==> src/rtl/ahb3lite_memfill.sv <==
// AHB3-Lite master that fills a run of consecutive words with a selectable
// data pattern, reporting completion and slave ERROR responses.
module ahb3lite_memfill #(
    parameter int HADDR_SIZE = 32,
    parameter int HDATA_SIZE = 32
) (
    input  logic                  HCLK,
    input  logic                  HRESET,
    input  logic                  start_i,
    input  logic [HADDR_SIZE-1:0] base_addr_i,
    input  logic [15:0]           count_i,
    input  logic [1:0]            mode_i,
    input  logic [HDATA_SIZE-1:0] pattern_i,
    output logic                  busy_o,
    output logic                  done_o,
    output logic                  error_o,
    output logic [HADDR_SIZE-1:0] HADDR,
    output logic [HDATA_SIZE-1:0] HWDATA,
    output logic                  HWRITE,
    output logic [2:0]            HSIZE,
    output logic [2:0]            HBURST,
    output logic [3:0]            HPROT,
    output logic [1:0]            HTRANS,
    output logic                  HMASTLOCK,
    input  logic                  HREADY,
    input  logic                  HRESP
);

    localparam int                    BYTES     = HDATA_SIZE / 8;
    localparam logic [HADDR_SIZE-1:0] ADDR_STEP = HADDR_SIZE'(BYTES);
    localparam logic [HADDR_SIZE-1:0] KB_MASK   = HADDR_SIZE'(1023);
    localparam logic [1:0]            HT_IDLE   = 2'b00;
    localparam logic [1:0]            HT_NONSEQ = 2'b10;
    localparam logic [1:0]            HT_SEQ    = 2'b11;

    typedef enum logic [2:0] {IDLE, RUN, DRAIN, ERR1, ERR2} state_t;

    state_t                  r_state;
    logic [HADDR_SIZE-1:0]   r_addr;
    logic [HDATA_SIZE-1:0]   r_wdata;
    logic [1:0]              r_trans;
    logic                    r_busy;
    logic                    r_done;
    logic                    r_error;
    logic                    r_dataValid;
    logic [15:0]             r_remain;
    logic [15:0]             r_beatIdx;
    logic [1:0]              r_mode;
    logic [HDATA_SIZE-1:0]   r_pattern;

    logic [HADDR_SIZE-1:0]   w_nextAddr;
    logic                    w_kbBoundary;
    logic [HDATA_SIZE-1:0]   w_beatData;

    // A beat restarts the burst with NONSEQ whenever it crosses a 1 KB page;
    // wrapping to address 0 is covered because 0 is itself page aligned.
    assign w_nextAddr   = r_addr + ADDR_STEP;
    assign w_kbBoundary = ((w_nextAddr & KB_MASK) == '0);

    always_comb begin
        w_beatData = r_pattern;
        case (r_mode)
            2'b00:   w_beatData = r_pattern;
            2'b01:   w_beatData = r_pattern + HDATA_SIZE'(r_beatIdx);
            2'b10:   w_beatData = HDATA_SIZE'(r_addr);
            default: w_beatData = r_beatIdx[0] ? ~r_pattern : r_pattern;
        endcase
    end

    // Single-process FSM; write data is captured as each address phase is
    // accepted so it appears in the following (data phase) cycle.
    always_ff @(posedge HCLK or posedge HRESET) begin
        if (HRESET) begin
            r_state     <= IDLE;
            r_addr      <= '0;
            r_wdata     <= '0;
            r_trans     <= HT_IDLE;
            r_busy      <= 1'b0;
            r_done      <= 1'b0;
            r_error     <= 1'b0;
            r_dataValid <= 1'b0;
            r_remain    <= '0;
            r_beatIdx   <= '0;
            r_mode      <= '0;
            r_pattern   <= '0;
        end else begin
            r_done  <= 1'b0;
            r_error <= 1'b0;
            case (r_state)
                IDLE: begin
                    r_busy <= 1'b0;
                    if (start_i && !r_done) begin
                        if (count_i != 16'd0) begin
                            r_state   <= RUN;
                            r_addr    <= base_addr_i;
                            r_trans   <= HT_NONSEQ;
                            r_remain  <= count_i;
                            r_beatIdx <= '0;
                            r_mode    <= mode_i;
                            r_pattern <= pattern_i;
                            r_busy    <= 1'b1;
                        end else begin
                            r_done <= 1'b1;
                        end
                    end
                end
                RUN: begin
                    if (HRESP && !HREADY && r_dataValid) begin
                        r_state <= ERR1;
                        r_trans <= HT_IDLE;
                    end else if (HREADY) begin
                        r_wdata     <= w_beatData;
                        r_dataValid <= 1'b1;
                        r_beatIdx   <= r_beatIdx + 16'd1;
                        r_remain    <= r_remain - 16'd1;
                        if (r_remain == 16'd1) begin
                            r_state <= DRAIN;
                            r_trans <= HT_IDLE;
                        end else begin
                            r_addr  <= w_nextAddr;
                            r_trans <= w_kbBoundary ? HT_NONSEQ : HT_SEQ;
                        end
                    end
                end
                DRAIN: begin
                    if (HRESP && !HREADY) begin
                        r_state <= ERR1;
                    end else if (HREADY) begin
                        r_state     <= IDLE;
                        r_done      <= 1'b1;
                        r_dataValid <= 1'b0;
                    end
                end
                ERR1: begin
                    if (HRESP && HREADY) begin
                        r_state     <= ERR2;
                        r_done      <= 1'b1;
                        r_error     <= 1'b1;
                        r_dataValid <= 1'b0;
                    end
                end
                ERR2: begin
                    r_state <= IDLE;
                    r_busy  <= 1'b0;
                end
                default: r_state <= IDLE;
            endcase
        end
    end

    assign busy_o    = r_busy;
    assign done_o    = r_done;
    assign error_o   = r_error;
    assign HADDR     = r_addr;
    assign HWDATA    = r_wdata;
    assign HTRANS    = r_trans;
    assign HWRITE    = (r_trans != HT_IDLE);
    assign HSIZE     = 3'($clog2(BYTES));
    assign HBURST    = 3'b001;
    assign HPROT     = 4'b0011;
    assign HMASTLOCK = 1'b0;

endmodule

==> config.mk <==
export PLATFORM = asap7
export DESIGN_NAME = ahb3lite_memfill
export DESIGN_NICKNAME = d
export VERILOG_FILES = /design/src/rtl/ahb3lite_memfill.sv
export SDC_FILE = /design/constraint.sdc
export NUM_CORES = 1
export LEC_CHECK = 0
export ABC_CLOCK_PERIOD_IN_PS = 380
export BUFFER_PORTS_ARGS = -buffer_cell BUFx4_ASAP7_75t_R
export CORE_ASPECT_RATIO = 0.75
export CORE_MARGIN = 2
export CORE_UTILIZATION = 58
export CORNER = BC
export DETAILED_ROUTE_END_ITERATION = 6
export GPL_TIMING_DRIVEN = 0
export MAX_ROUTING_LAYER = M5
export PLACE_DENSITY = 0.82
export SYNTH_ARGS = -nofsm -noshare
export SYNTH_HDL_FRONTEND = slang
export SYNTH_SLANG_ARGS = --single-unit
==> constraint.sdc <==
# times in ps, capacitances in fF
create_clock -name HCLK -period 380 [get_ports HCLK]
set_clock_uncertainty 15 [all_clocks]
set_input_delay 76 -clock HCLK [delete_from_list [all_inputs] [get_ports HCLK]]
set_output_delay 76 -clock HCLK [all_outputs]
set_load 5 [all_outputs]
Yosys cells after proc, flatten, opt, wreduce, memory -nomap -nowiden
Cells that the tools add are included.
- register bits after elaboration: 139
- input port bits: 87
- output and inout port bits: 81
- add/subtract/negate cells: 4
- equal/unequal tests: 18
- mux-type cells: 50
- bitwise operators: 2
- reductions and logical operators: 21
- operators with widths (cell ; count):
    $mux 32 ; 6
    $mux 16 ; 8
    $pmux 32 s3 ; 1
    $pmux 16 s2 ; 2
    $pmux 32 s2 ; 1
    $add 32x16->32 ; 1
    $add 32x3->32 const B ; 1
    $logic_not 32->1 ; 1
    $not 32->32 ; 1
    $mux 3 ; 8
    $reduce_and 6->1 ; 3
    $add 16x1->16 const B ; 1
    $eq 16x1->1 const B ; 1
    $ne 2x2->1 const B ; 8
    $reduce_bool 16->1 ; 1
    $sub 16x1->16 const B ; 1
    $mux 1 ; 14
    $pmux 3 s4 ; 1
    $mux 2 ; 5
    $ne 3x3->1 const B ; 3
    $eq 3x2->1 const B ; 2
    $pmux 1 s3 ; 2
    $reduce_and 3->1 ; 2
    $reduce_bool 2->1 ; 3
    other kinds (14) ; 18

Longest topological paths before layout
Gate-level depths: netlist (run 1).
- depth after elaboration: 7
- gate-level depth with buffers: 13

Worst setup path before layout (run 1)
OpenSTA, ideal clock, no wires.
- kind: flip-flop to flip-flop
- from: register r_beatIdx[0]
- to: register r_wdata[30] (netlist: HWDATA[30])
- data arrival time: 331.3 ps
- data required time: 350.0 ps
- slack: 18.7 ps
- cell stages (with the launch flop): 14
- buffers on the path: 3
- period minus slack after synthesis: 361.3 ps
- path through: DFFASRHQNx1 BUFx2 BUFx2 NOR2x1 FAx1 MAJx2 MAJx2 OA211x2 OA21x2 OA31x2 BUFx2 OR4x1 XNOR2x2 AOI21x1
- longest elaborated chain between the ends: 2
- elaborated cells on any way between the ends: 3
- classes of those cells: 1 x add/sub; 2 x mux
- ends and longest elaborated chain (what ; line ; text):
    from (decl) ; 47 ; logic [15:0] r_beatIdx;
    from (signal assigned) ; 114 ; r_beatIdx <= r_beatIdx + 16'd1;
    $add 32x16->32 / $mux 32 (equally long branches) ; 64, 66 ;
    $pmux 32 s3 * ; 62 ; case (r_mode)
    to (signal assigned) ; 112 ; r_wdata <= w_beatData;
    to (decl) ; 40 ; logic [HDATA_SIZE-1:0] r_wdata;
Mark *: on every way between the ends. The rest lies on a longest branch, timed or not.
A chain may end at the register's enable or synchronous reset.

Final worst setup path (run 1)
Ends and elaborated chain as after synthesis.

==> results of run 1 <==
==> critical path, stage by stage (launching register included) <==
cell and delay, ps:
DFFASRHQNx1 50, BUFx4f 27, NOR2x1 16, FAx1 25
MAJx2 27, MAJx2 23, OA211x2 25, OA21x2 24
OA31x2 26, BUFx2 31, OR4x1 31, XNOR2x2 20
AOI21x1 10
==> what timing repair did <==
| action | CTS | global route |
|---|---|---|
| hold buffers | 0 | 0 |
| endpoints found under the setup margin | 7 | 1 |
| gates resized for setup | 1 | 1 |
==> area by class of cell <==
cell class | count | area, µm² | share of cell area
clock buffer | 25 | 4.74 | 0.0273
buffer | 107 | 8.27 | 0.0475
sequential | 139 | 52.7 | 0.303
inverter | 105 | 4.62 | 0.0266
tap | 98 | 2.86 | 0.0164
clock inverter | 1 | 0.0729 | 0.000419
tie | 150 | 6.56 | 0.0377
timing repair buffer | 159 | 16.9 | 0.0971
multi-input combinational | 694 | 77.2 | 0.444
==> layer usage <==
layer  vias to the layer above  routed length, µm  track usage
M6                           0                  0            -
M1                        4168                  -            -
M3                        1103               1820        0.230
M5                           0                157       0.0301
M2                        6507               1330        0.291
M4                         130                620       0.0411
M7                           -                  0            -
==> registers in the layout, summed over array words and instances, names as in the netlist <==
name / count
busy_o: 1
r_pattern: 32
HADDR: 32
HTRANS: 2
r_beatIdx: 16
r_state: 3
done_o: 1
error_o: 1
r_mode: 2
r_remain: 16
HWDATA: 32
r_dataValid: 1
==> layout by cell type (no fill, tap or decap), types with 14 or more instances in the layout <==
cell type / Yosys / layout
AND2x2: 28 / 28
AND3x1: 31 / 31
AO21x1: 71 / 71
AO22x1: 14 / 14
AOI21x1: 17 / 17
AOI22x1: 40 / 40
BUFx10: 0 / 16
BUFx2: 92 / 92
BUFx4: 1 / 158
DFFASRHQNx1: 139 / 139
INVx1: 105 / 104
NAND2x1: 72 / 72
OA211x2: 15 / 15
OA21x2: 85 / 85
OA222x2: 14 / 14
OAI21x1: 38 / 38
OR2x2: 37 / 37
OR3x1: 43 / 43
OR4x1: 24 / 24
OR5x1: 15 / 15
TIEHIx1: 1 / 143
XNOR2x2: 33 / 33
XOR2x2: 17 / 17
==> report_power, final <==
group	total, mW	internal (mW)	switching (mW)
Combinational	2.84	1.31	1.53
Sequential	1.14	0.913	0.228
Clock	0.556	0.345	0.211
==> per-stage QoR <==
step / TNS (ps) / worst slack [ps]
3_3_place_gp: -8409 / -74.3
6_report: 0 / 1.87
2_1_floorplan: 0 / 18.7
5_1_grt: 0 / 1.39
4_1_cts: 0 / 7.62
3_5_place_dp: -53.7 / -18.1
==> cells by family after synthesis <==
group | share of synthesized area
fa+ha+maj | 0.0134
buf+inv | 0.0902
compound gates | 0.282
other cells | 0.000612
xor+xnor | 0.0574
simple gates | 0.187
flops | 0.369
==> how the worst min path moves through the flow <==
stage	from	to	slack, ps	cells past startpoint
after floorplan	HWDATA[19]	HWDATA[19]	22	1
after global placement	HWDATA[19]	HWDATA[19]	23	1
after detailed placement	HWDATA[19]	HWDATA[19]	24	1
after CTS	HRESET	HADDR[23]	14	2
after global routing	HRESET	HADDR[23]	13	2
final	HRESET	HADDR[23]	14	2
==> flow_summary_export.csv, run 1 <==
group,metric,value,unit
placement,hpwlAfterDp,3.10,mm
finish,nNetsFinal,1461,
critical_path,reg2reg_slack,2,ps
drt,drt_first_pass_iters,4,
critical_path,rr_endpoint,"HWDATA[30]",
critical_path,cp.required,412,ps
clocking,cts_tree,"built",
finish,post-route-util,0.729,
timing,setup_viol,0,
logic_synthesis,ys_types,44,
die,die_y,17.6,µm
timing,relSlewSlack,0.663,
power,vdd_drop_max,6850,µV
job,drv_cap,0,
logic_synthesis,synth.cell_area,143,µm²
critical_path,reg2reg_depth,12,
clocking,cts_max_level,4,
die,ios,168,
timing,timing.final.crit_share,0.995,
drt,drc,0,
timing,drv_slew,0,
drt,drt_iter0_drc,407,
global_route,grt_usage,0.158,
logic_synthesis,ys_seq_elements,139,
critical_path,start_kind,"register",
clocking,cts_root_buffer,"BUFx4",
clocking,postCtsSetupBuffers,0,
clocking,clk_pin_slew,12,ps
critical_path,cp-endpoint,"HWDATA[30]",
critical_path,cp.arrival,410,ps
finish,syn_to_final_growth,21.7,%
critical_path,worstSetupEndpointType,"register",
logic_synthesis,yosysTopAreaCell,"DFFASRHQNx1",
logic_synthesis,synthTopCellsByCount,"DFFASRHQNx1 (139), INVx1 (105), BUFx2 (92), OA21x2 (85), NAND2x1 (72)",
placement,place_area,169,µm²
logic_synthesis,avgSynthCellArea,0.136,µm²
placement,io_buffers,156,
drt,vias,11900,
global_route,grt_pass1_vias,10500,
clocking,max-clock-path-buffers,2,
global_route,grt_pass1_wl,5.87,mm
finish,diodes,0,
finish,fillers,1288,
logic_synthesis,synthFlopType,"DFFASRHQNx1",
logic_synthesis,ys_async_sr_fraction,1.00,
clocking,clock_sinks,139,
timing,fmax,2.64,GHz
die,dieArea,389,µm²
clocking,insertion_delay,63,ps
logic_synthesis,synth_warnings,1,
run_status,status,"complete, no violations",
drt,vias_per_cell,8.06,
clocking,cts_made_buffers,17,
power,powerDensity,26100,nW/µm²
timing,hold_viol,0,
critical_path,path_class,"register to register",
timing,whs,13.7,ps
finish,stdcell_area,174,µm²
die,core-area,239,µm²
timing,post-route-min-period,378,ps
die,start_util,0.599,
global_route,grt-ovfl-total,0,
die,die_w,22.1,µm
timing,worstMarginPinSlew,108,ps
finish,final_layout_size_suffix_gt1_frac,0.404,
logic_synthesis,yosysMostFrequentCell,"DFFASRHQNx1",
placement,gp_congestion,0.659,
drt,drt-wirelength-per-cell,2.66,µm
finish,finalNonFillerCells,1478,
critical_path,r2r_start,"r_beatIdx[0]",
power,power,4.53,mW
timing,rsz0062_at_grt,"no",
drt,routed_wl,3.93,mm
drt,final_antenna_net_count,0,
critical_path,critPathLaunch,"r_beatIdx[0]",
power,p_leak,97.3,nW
worst_hold_path,hold_class,"input pin to async pin",
global_route,grt_max_degree,41,
critical_path,critPathMaxFanout,19,
die,rows,49,
logic_synthesis,netlist_top_cells_area,"DFFASRHQNx1 (37%), OA21x2 (6.1%), BUFx2 (4.7%), NAND2x1 (4.4%), AO21x1 (4.3%)",
logic_synthesis,synthCells,1048,
logic_synthesis,seq_area_frac_synth,0.369,
logic_synthesis,synth_top_area_frac,0.369,
placement,dp.cells,1453,
(Power assumes the default switching activity.)
==> inputs of run 2 (changes only) <==
--- a/config.mk
+++ b/config.mk
@@ -7,14 +7,15 @@
 export LEC_CHECK = 0
 export ABC_CLOCK_PERIOD_IN_PS = 380
 export BUFFER_PORTS_ARGS = -buffer_cell BUFx4_ASAP7_75t_R
+export CAP_MARGIN = 20
 export CORE_ASPECT_RATIO = 0.75
 export CORE_MARGIN = 2
-export CORE_UTILIZATION = 58
+export CORE_UTILIZATION = 45
 export CORNER = BC
 export DETAILED_ROUTE_END_ITERATION = 6
 export GPL_TIMING_DRIVEN = 0
 export MAX_ROUTING_LAYER = M5
-export PLACE_DENSITY = 0.82
+export PLACE_DENSITY = 0.67
 export SYNTH_ARGS = -nofsm -noshare
 export SYNTH_HDL_FRONTEND = slang
 export SYNTH_SLANG_ARGS = --single-unit
==> run 2 against run 1 <==
Global-route usage decreased by 2.6 points. Die area is 23% higher. Hold slack better by 1.7 ps. Non-clock buffer count down 1.
==> flow_summary_export.csv, run 2 (same netlist as run 1, synthesis figures left out) <==
group,metric,value,unit
run_status,status,"complete, no violations",
timing,hold_viol,0,
timing,relSlewSlack,0.609,
clocking,clock_sinks,139,
timing,worstMarginPinSlew,125,ps
finish,finalNonFillerCells,1497,
die,core-area,310,µm²
die,die_w,24.6,µm
critical_path,critPathMaxFanout,19,
die,die_y,19.4,µm
timing,timing.final.crit_share,0.984,
critical_path,rr_endpoint,"HWDATA[30]",
job,drv_cap,0,
finish,fillers,1721,
worst_hold_path,hold_end,"r_pattern[5]",
die,rows,56,
finish,final_common_cell,"BUFx4",
clocking,cts_root_buffer,"BUFx4",
global_route,grt_max_degree,56,
drt,vias,11900,
die,ios,168,
drt,routed_wl,4.15,mm
global_route,grt-ovfl-total,0,
critical_path,start_kind,"register",
power,p_leak,97.3,nW
drt,final_antenna_net_count,0,
placement,dp.cells,1466,
critical_path,cp.arrival,407,ps
finish,syn_to_final_growth,22.2,%
finish,final_layout_size_suffix_gt1_frac,0.406,
global_route,grt_pass1_vias,10200,
clocking,postCtsSetupBuffers,0,
global_route,grt_usage,0.131,
finish,layout_common_cells,"BUFx4 (158), TIEHIx1 (143), DFFASRHQNx1 (139), INVx1 (104), BUFx2 (94)",
drt,drt-wirelength-per-cell,2.77,µm
die,dieArea,477,µm²
critical_path,reg2reg_slack,6,ps
worst_hold_path,holdCritStartpoint,"pattern_i[5]",
power,power,4.58,mW
timing,whs,15.4,ps
die,start_util,0.460,
clocking,cts_made_buffers,17,
clocking,clk_pin_slew,13,ps
placement,hpwlAfterDp,3.22,mm
placement,io_buffers,156,
timing,rsz0062_at_grt,"no",
worst_hold_path,min_path_cells,2,
drt,vias_per_cell,7.92,
critical_path,path_class,"register to register",
timing,setup_viol,0,
power,vdd_drop_max,6600,µV
timing,drv_slew,0,
clocking,cts_max_level,4,
clocking,max-clock-path-buffers,2,
worst_hold_path,hold_class,"input pin to register",
critical_path,worstSetupEndpointType,"register",
drt,drt_iter0_drc,284,
critical_path,reg2reg_depth,12,
critical_path,r2r_start,"r_beatIdx[0]",
drt,drc,0,
finish,nNetsFinal,1460,
clocking,cts_tree,"built",
timing,fmax,2.67,GHz
power,powerDensity,26200,nW/µm²
global_route,grt_pass1_wl,6.08,mm
finish,diodes,0,
timing,tns,0,ps
drt,drt_first_pass_iters,5,
placement,gp_congestion,0.665,
timing,post-route-min-period,374,ps
clocking,insertion_delay,65,ps
critical_path,cp.required,413,ps
-- run 2: cell type report --
class / count / area, µm² / share of cell area
Multi-Input combinational cell: 694 / 77.2 / 0.442
Sequential cell: 139 / 52.7 / 0.302
Clock buffer: 28 / 5.06 / 0.0290
Buffer: 107 / 8.27 / 0.0474
Clock inverter: 4 / 0.292 / 0.00167
Tap cell: 112 / 3.27 / 0.0187
Inverter: 105 / 4.62 / 0.0265
Tie cell: 150 / 6.56 / 0.0376
Timing Repair Buffer: 158 / 16.6 / 0.0949
-- run 2: per-layer routing --
| layer | up-vias | GRT usage | wire [µm] |
|---|---|---|---|
| M4 | 152 | 0.0298 | 462 |
| M3 | 917 | 0.189 | 1910 |
| M6 | 0 | - | 0 |
| M7 | - | - | 0 |
| M5 | 0 | 0.0323 | 184 |
| M1 | 4172 | - | - |
| M2 | 6613 | 0.244 | 1590 |
-- run 2: worst max-delay path, stage by stage (launching register included) --
cell and delay [ps]:
DFFASRHQNx1 50, BUFx4f 28, NOR2x1 16, FAx1 23, MAJx2 26, MAJx2 23
OA211x2 25, OA21x2 23, OA31x2 26, BUFx2 31, OR4x1 32, XNOR2x2 20
AOI21x1 9
-- run 2: power breakdown --
part	internal [mW]	switching [mW]	total, mW
combinational	1.31	1.54	2.84
clock	0.367	0.228	0.594
sequential	0.912	0.229	1.14
-- run 2: how the worst max path moves through the flow --
stage	startpoint	slack, ps	endpoint	cells after the start
CTS	r_beatIdx[0]	8	HWDATA[30]	12
floorplan	r_beatIdx[0]	19	HWDATA[30]	13
global placement	HRESET	-74	r_beatIdx[11]	2
finish	r_beatIdx[0]	6	HWDATA[30]	12
global route	r_beatIdx[0]	2	HWDATA[30]	12
detailed placement	r_beatIdx[0]	-19	HWDATA[30]	13
-- run 2: through the flow --
stage,setup slack [ps],utilization,area (µm²)
3_5_place_dp,-18.9,0.545,169
2_1_floorplan,18.7,-,149
5_1_grt,2.37,0.562,175
3_3_place_gp,-74.2,0.543,169
4_1_cts,7.75,0.562,174
6_report,6.08,0.562,175
-- run 2: what timing repair did --
action	CTS	global route
hold buffers	0	0
endpoints found under the setup margin	7	1
gates resized for setup	1	1
==> inputs of run 3 (changes only) <==
--- a/config.mk
+++ b/config.mk
@@ -10,12 +10,12 @@
 export CAP_MARGIN = 20
 export CORE_ASPECT_RATIO = 0.75
 export CORE_MARGIN = 2
-export CORE_UTILIZATION = 45
+export CORE_UTILIZATION = 59
 export CORNER = BC
 export DETAILED_ROUTE_END_ITERATION = 6
 export GPL_TIMING_DRIVEN = 0
 export MAX_ROUTING_LAYER = M5
-export PLACE_DENSITY = 0.67
+export PLACE_DENSITY = 0.83
 export SYNTH_ARGS = -nofsm -noshare
 export SYNTH_HDL_FRONTEND = slang
 export SYNTH_SLANG_ARGS = --single-unit
==> run 3 against run 2 <==
Final area grew 0.18%. Largest cell class unchanged. Sequential share of layout area shrank 0.053 points. Clock power grew 4.0%. Wire length shrank 5.6%. Core utilization grew 18 points. Combinational power is essentially flat. Count of clock-buffer cells in the layout shrank 2.
==> flow_summary_export.csv, run 3 (same netlist as run 1, synthesis figures left out) <==
group,metric,value,unit
run_status,status,"complete, no violations",
global_route,grt_max_degree,39,
drt,vias_per_cell,8.02,
critical_path,cpMaxStageDelayCell,"DFFASRHQNx1",
critical_path,critPathLaunch,"r_beatIdx[0]",
power,vdd_drop_max,7140,µV
clocking,cts_max_level,4,
die,core-area,236,µm²
die,dieArea,384,µm²
drt,vias,11900,
critical_path,critPathMaxFanout,19,
timing,hold_viol,0,
die,start_util,0.604,
finish,fillers,1281,
timing,drv_slew,0,
clocking,cts_made_buffers,17,
critical_path,crit_top_cell,"MAJx2",
timing,timing.final.crit_share,0.967,
clocking,cts_tree,"built",
timing,setup_viol,0,
timing,worstMarginPinSlew,106,ps
critical_path,cp_cell_sequence,"BUFx4f, NOR2x1, FAx1, MAJx2, MAJx2, OA211x2, OA21x2, OA31x2, OR4x1, NAND3x1, AO32x1",
placement,io_buffers,156,
critical_path,r2r_start,"r_beatIdx[0]",
job,drv_cap,0,
timing,rsz0062_at_grt,"no",
critical_path,worstSetupEndpointType,"register",
global_route,grt_pass1_vias,10300,
clocking,postCtsSetupBuffers,0,
placement,hpwlAfterDp,3.05,mm
finish,final_common_cell,"BUFx4",
die,ios,168,
critical_path,cp.arrival,401,ps
drt,drc,0,
drt,drt_iter0_drc,369,
critical_path,cp.required,413,ps
clocking,clock_sinks,139,
clocking,cts_root_buffer,"BUFx4",
die,rows,49,
global_route,grt-ovfl-total,0,
finish,layout_common_cells,"BUFx4 (158), TIEHIx1 (143), DFFASRHQNx1 (139), INVx1 (104), BUFx2 (91)",
die,die_w,22.0,µm
drt,final_antenna_net_count,0,
critical_path,start_kind,"register",
critical_path,path_class,"register to register",
power,power,4.59,mW
critical_path,path_buf_inv,1,
global_route,grt_usage,0.157,
die,die_y,17.5,µm
finish,stdcell_area,175,µm²
finish,diodes,0,
timing,fmax,2.72,GHz
power,powerDensity,26300,nW/µm²
finish,nNetsFinal,1460,
placement,place_area,169,µm²
finish,final_layout_size_suffix_gt1_frac,0.406,
finish,syn_to_final_growth,22.4,%
power,p_leak,97.9,nW
critical_path,slowest_delay,50,ps
clocking,clk_pin_slew,12,ps
placement,gp_congestion,0.648,
timing,relSlewSlack,0.669,
clocking,insertion_delay,64,ps
worst_hold_path,hold_class,"input pin to async pin",
drt,drt_first_pass_iters,4,
timing,post-route-min-period,367,ps
global_route,grt_pass1_wl,5.83,mm
critical_path,cpLargestDelayFamily,"compound AO/OA/AOI/OAI gates",
drt,routed_wl,3.91,mm
clocking,hold_buffers,0,
clocking,max-clock-path-buffers,2,
drt,drt-wirelength-per-cell,2.64,µm
run 3: changes by cell type in the layout (fill, tap and decap cells not counted):
cell	before	now
BUFx8	4	1
CKINVDCx5p33	0	1
BUFx16f	2	3
INVx4	0	1
INVx5	0	1
BUFx2	94	91
INVx3	5	4
BUFx12	3	6
run 3: worst paths after layout:
check                      cells after the start  slack [ps]       endpoint
max                                           11          13     HWDATA[26]
min                                            2          13      HADDR[24]
max reg2reg                                   11          13     HWDATA[26]
min reg2reg                                    1          24     HWDATA[19]
max in group asynchronous                      4         226  r_beatIdx[14]
min in group HCLK                              2          15       HADDR[1]
run 3: cell type report:
class / instances / area (µm²) / area share
clock buffers: 26 / 5.09 / 0.0291
well taps: 98 / 2.86 / 0.0163
inverters: 105 / 4.62 / 0.0264
repair buffers: 159 / 16.9 / 0.0966
flip-flops and latches: 139 / 52.7 / 0.301
clock inverters: 6 / 0.729 / 0.00417
tie cells: 150 / 6.56 / 0.0375
multi-input cells: 694 / 77.2 / 0.442
plain buffers: 106 / 8.19 / 0.0469
run 3: repair_timing:
item / 4_1_cts / 5_1_grt
pin swaps: 0 / 2
endpoints found under the setup margin: 7 / 1
gates resized for setup: 1 / 1
gates cloned: 0 / 0
run 3: metrics by stage:
step	setup slack, ps	setup TNS (ps)	instances	hold slack [ps]	util
4_1_cts	7.62	0	1484	13.9	0.739
6_report	12.7	0	1483	13.3	0.739
5_1_grt	4.22	0	1483	11.9	0.739
3_5_place_dp	-14.9	-37.9	1453	23.7	0.715
2_1_floorplan	18.7	0	1196	21.9	-
3_3_place_gp	-66.6	-8100	1450	23.3	0.711
run 3: routing by layer:
layer / wire (µm) / global-route usage
M2: 1300 / 0.284
M3: 1810 / 0.228
M4: 633 / 0.0452
M5: 171 / 0.0341
M6: 0 / -
M7: 0 / -
run 3: power by group:
group | leakage, nW | internal (mW) | switching, mW | total [mW]
logic | 76.2 | 1.31 | 1.52 | 2.83
clock network | 5.20 | 0.382 | 0.236 | 0.618
registers | 16.5 | 0.912 | 0.229 | 1.14
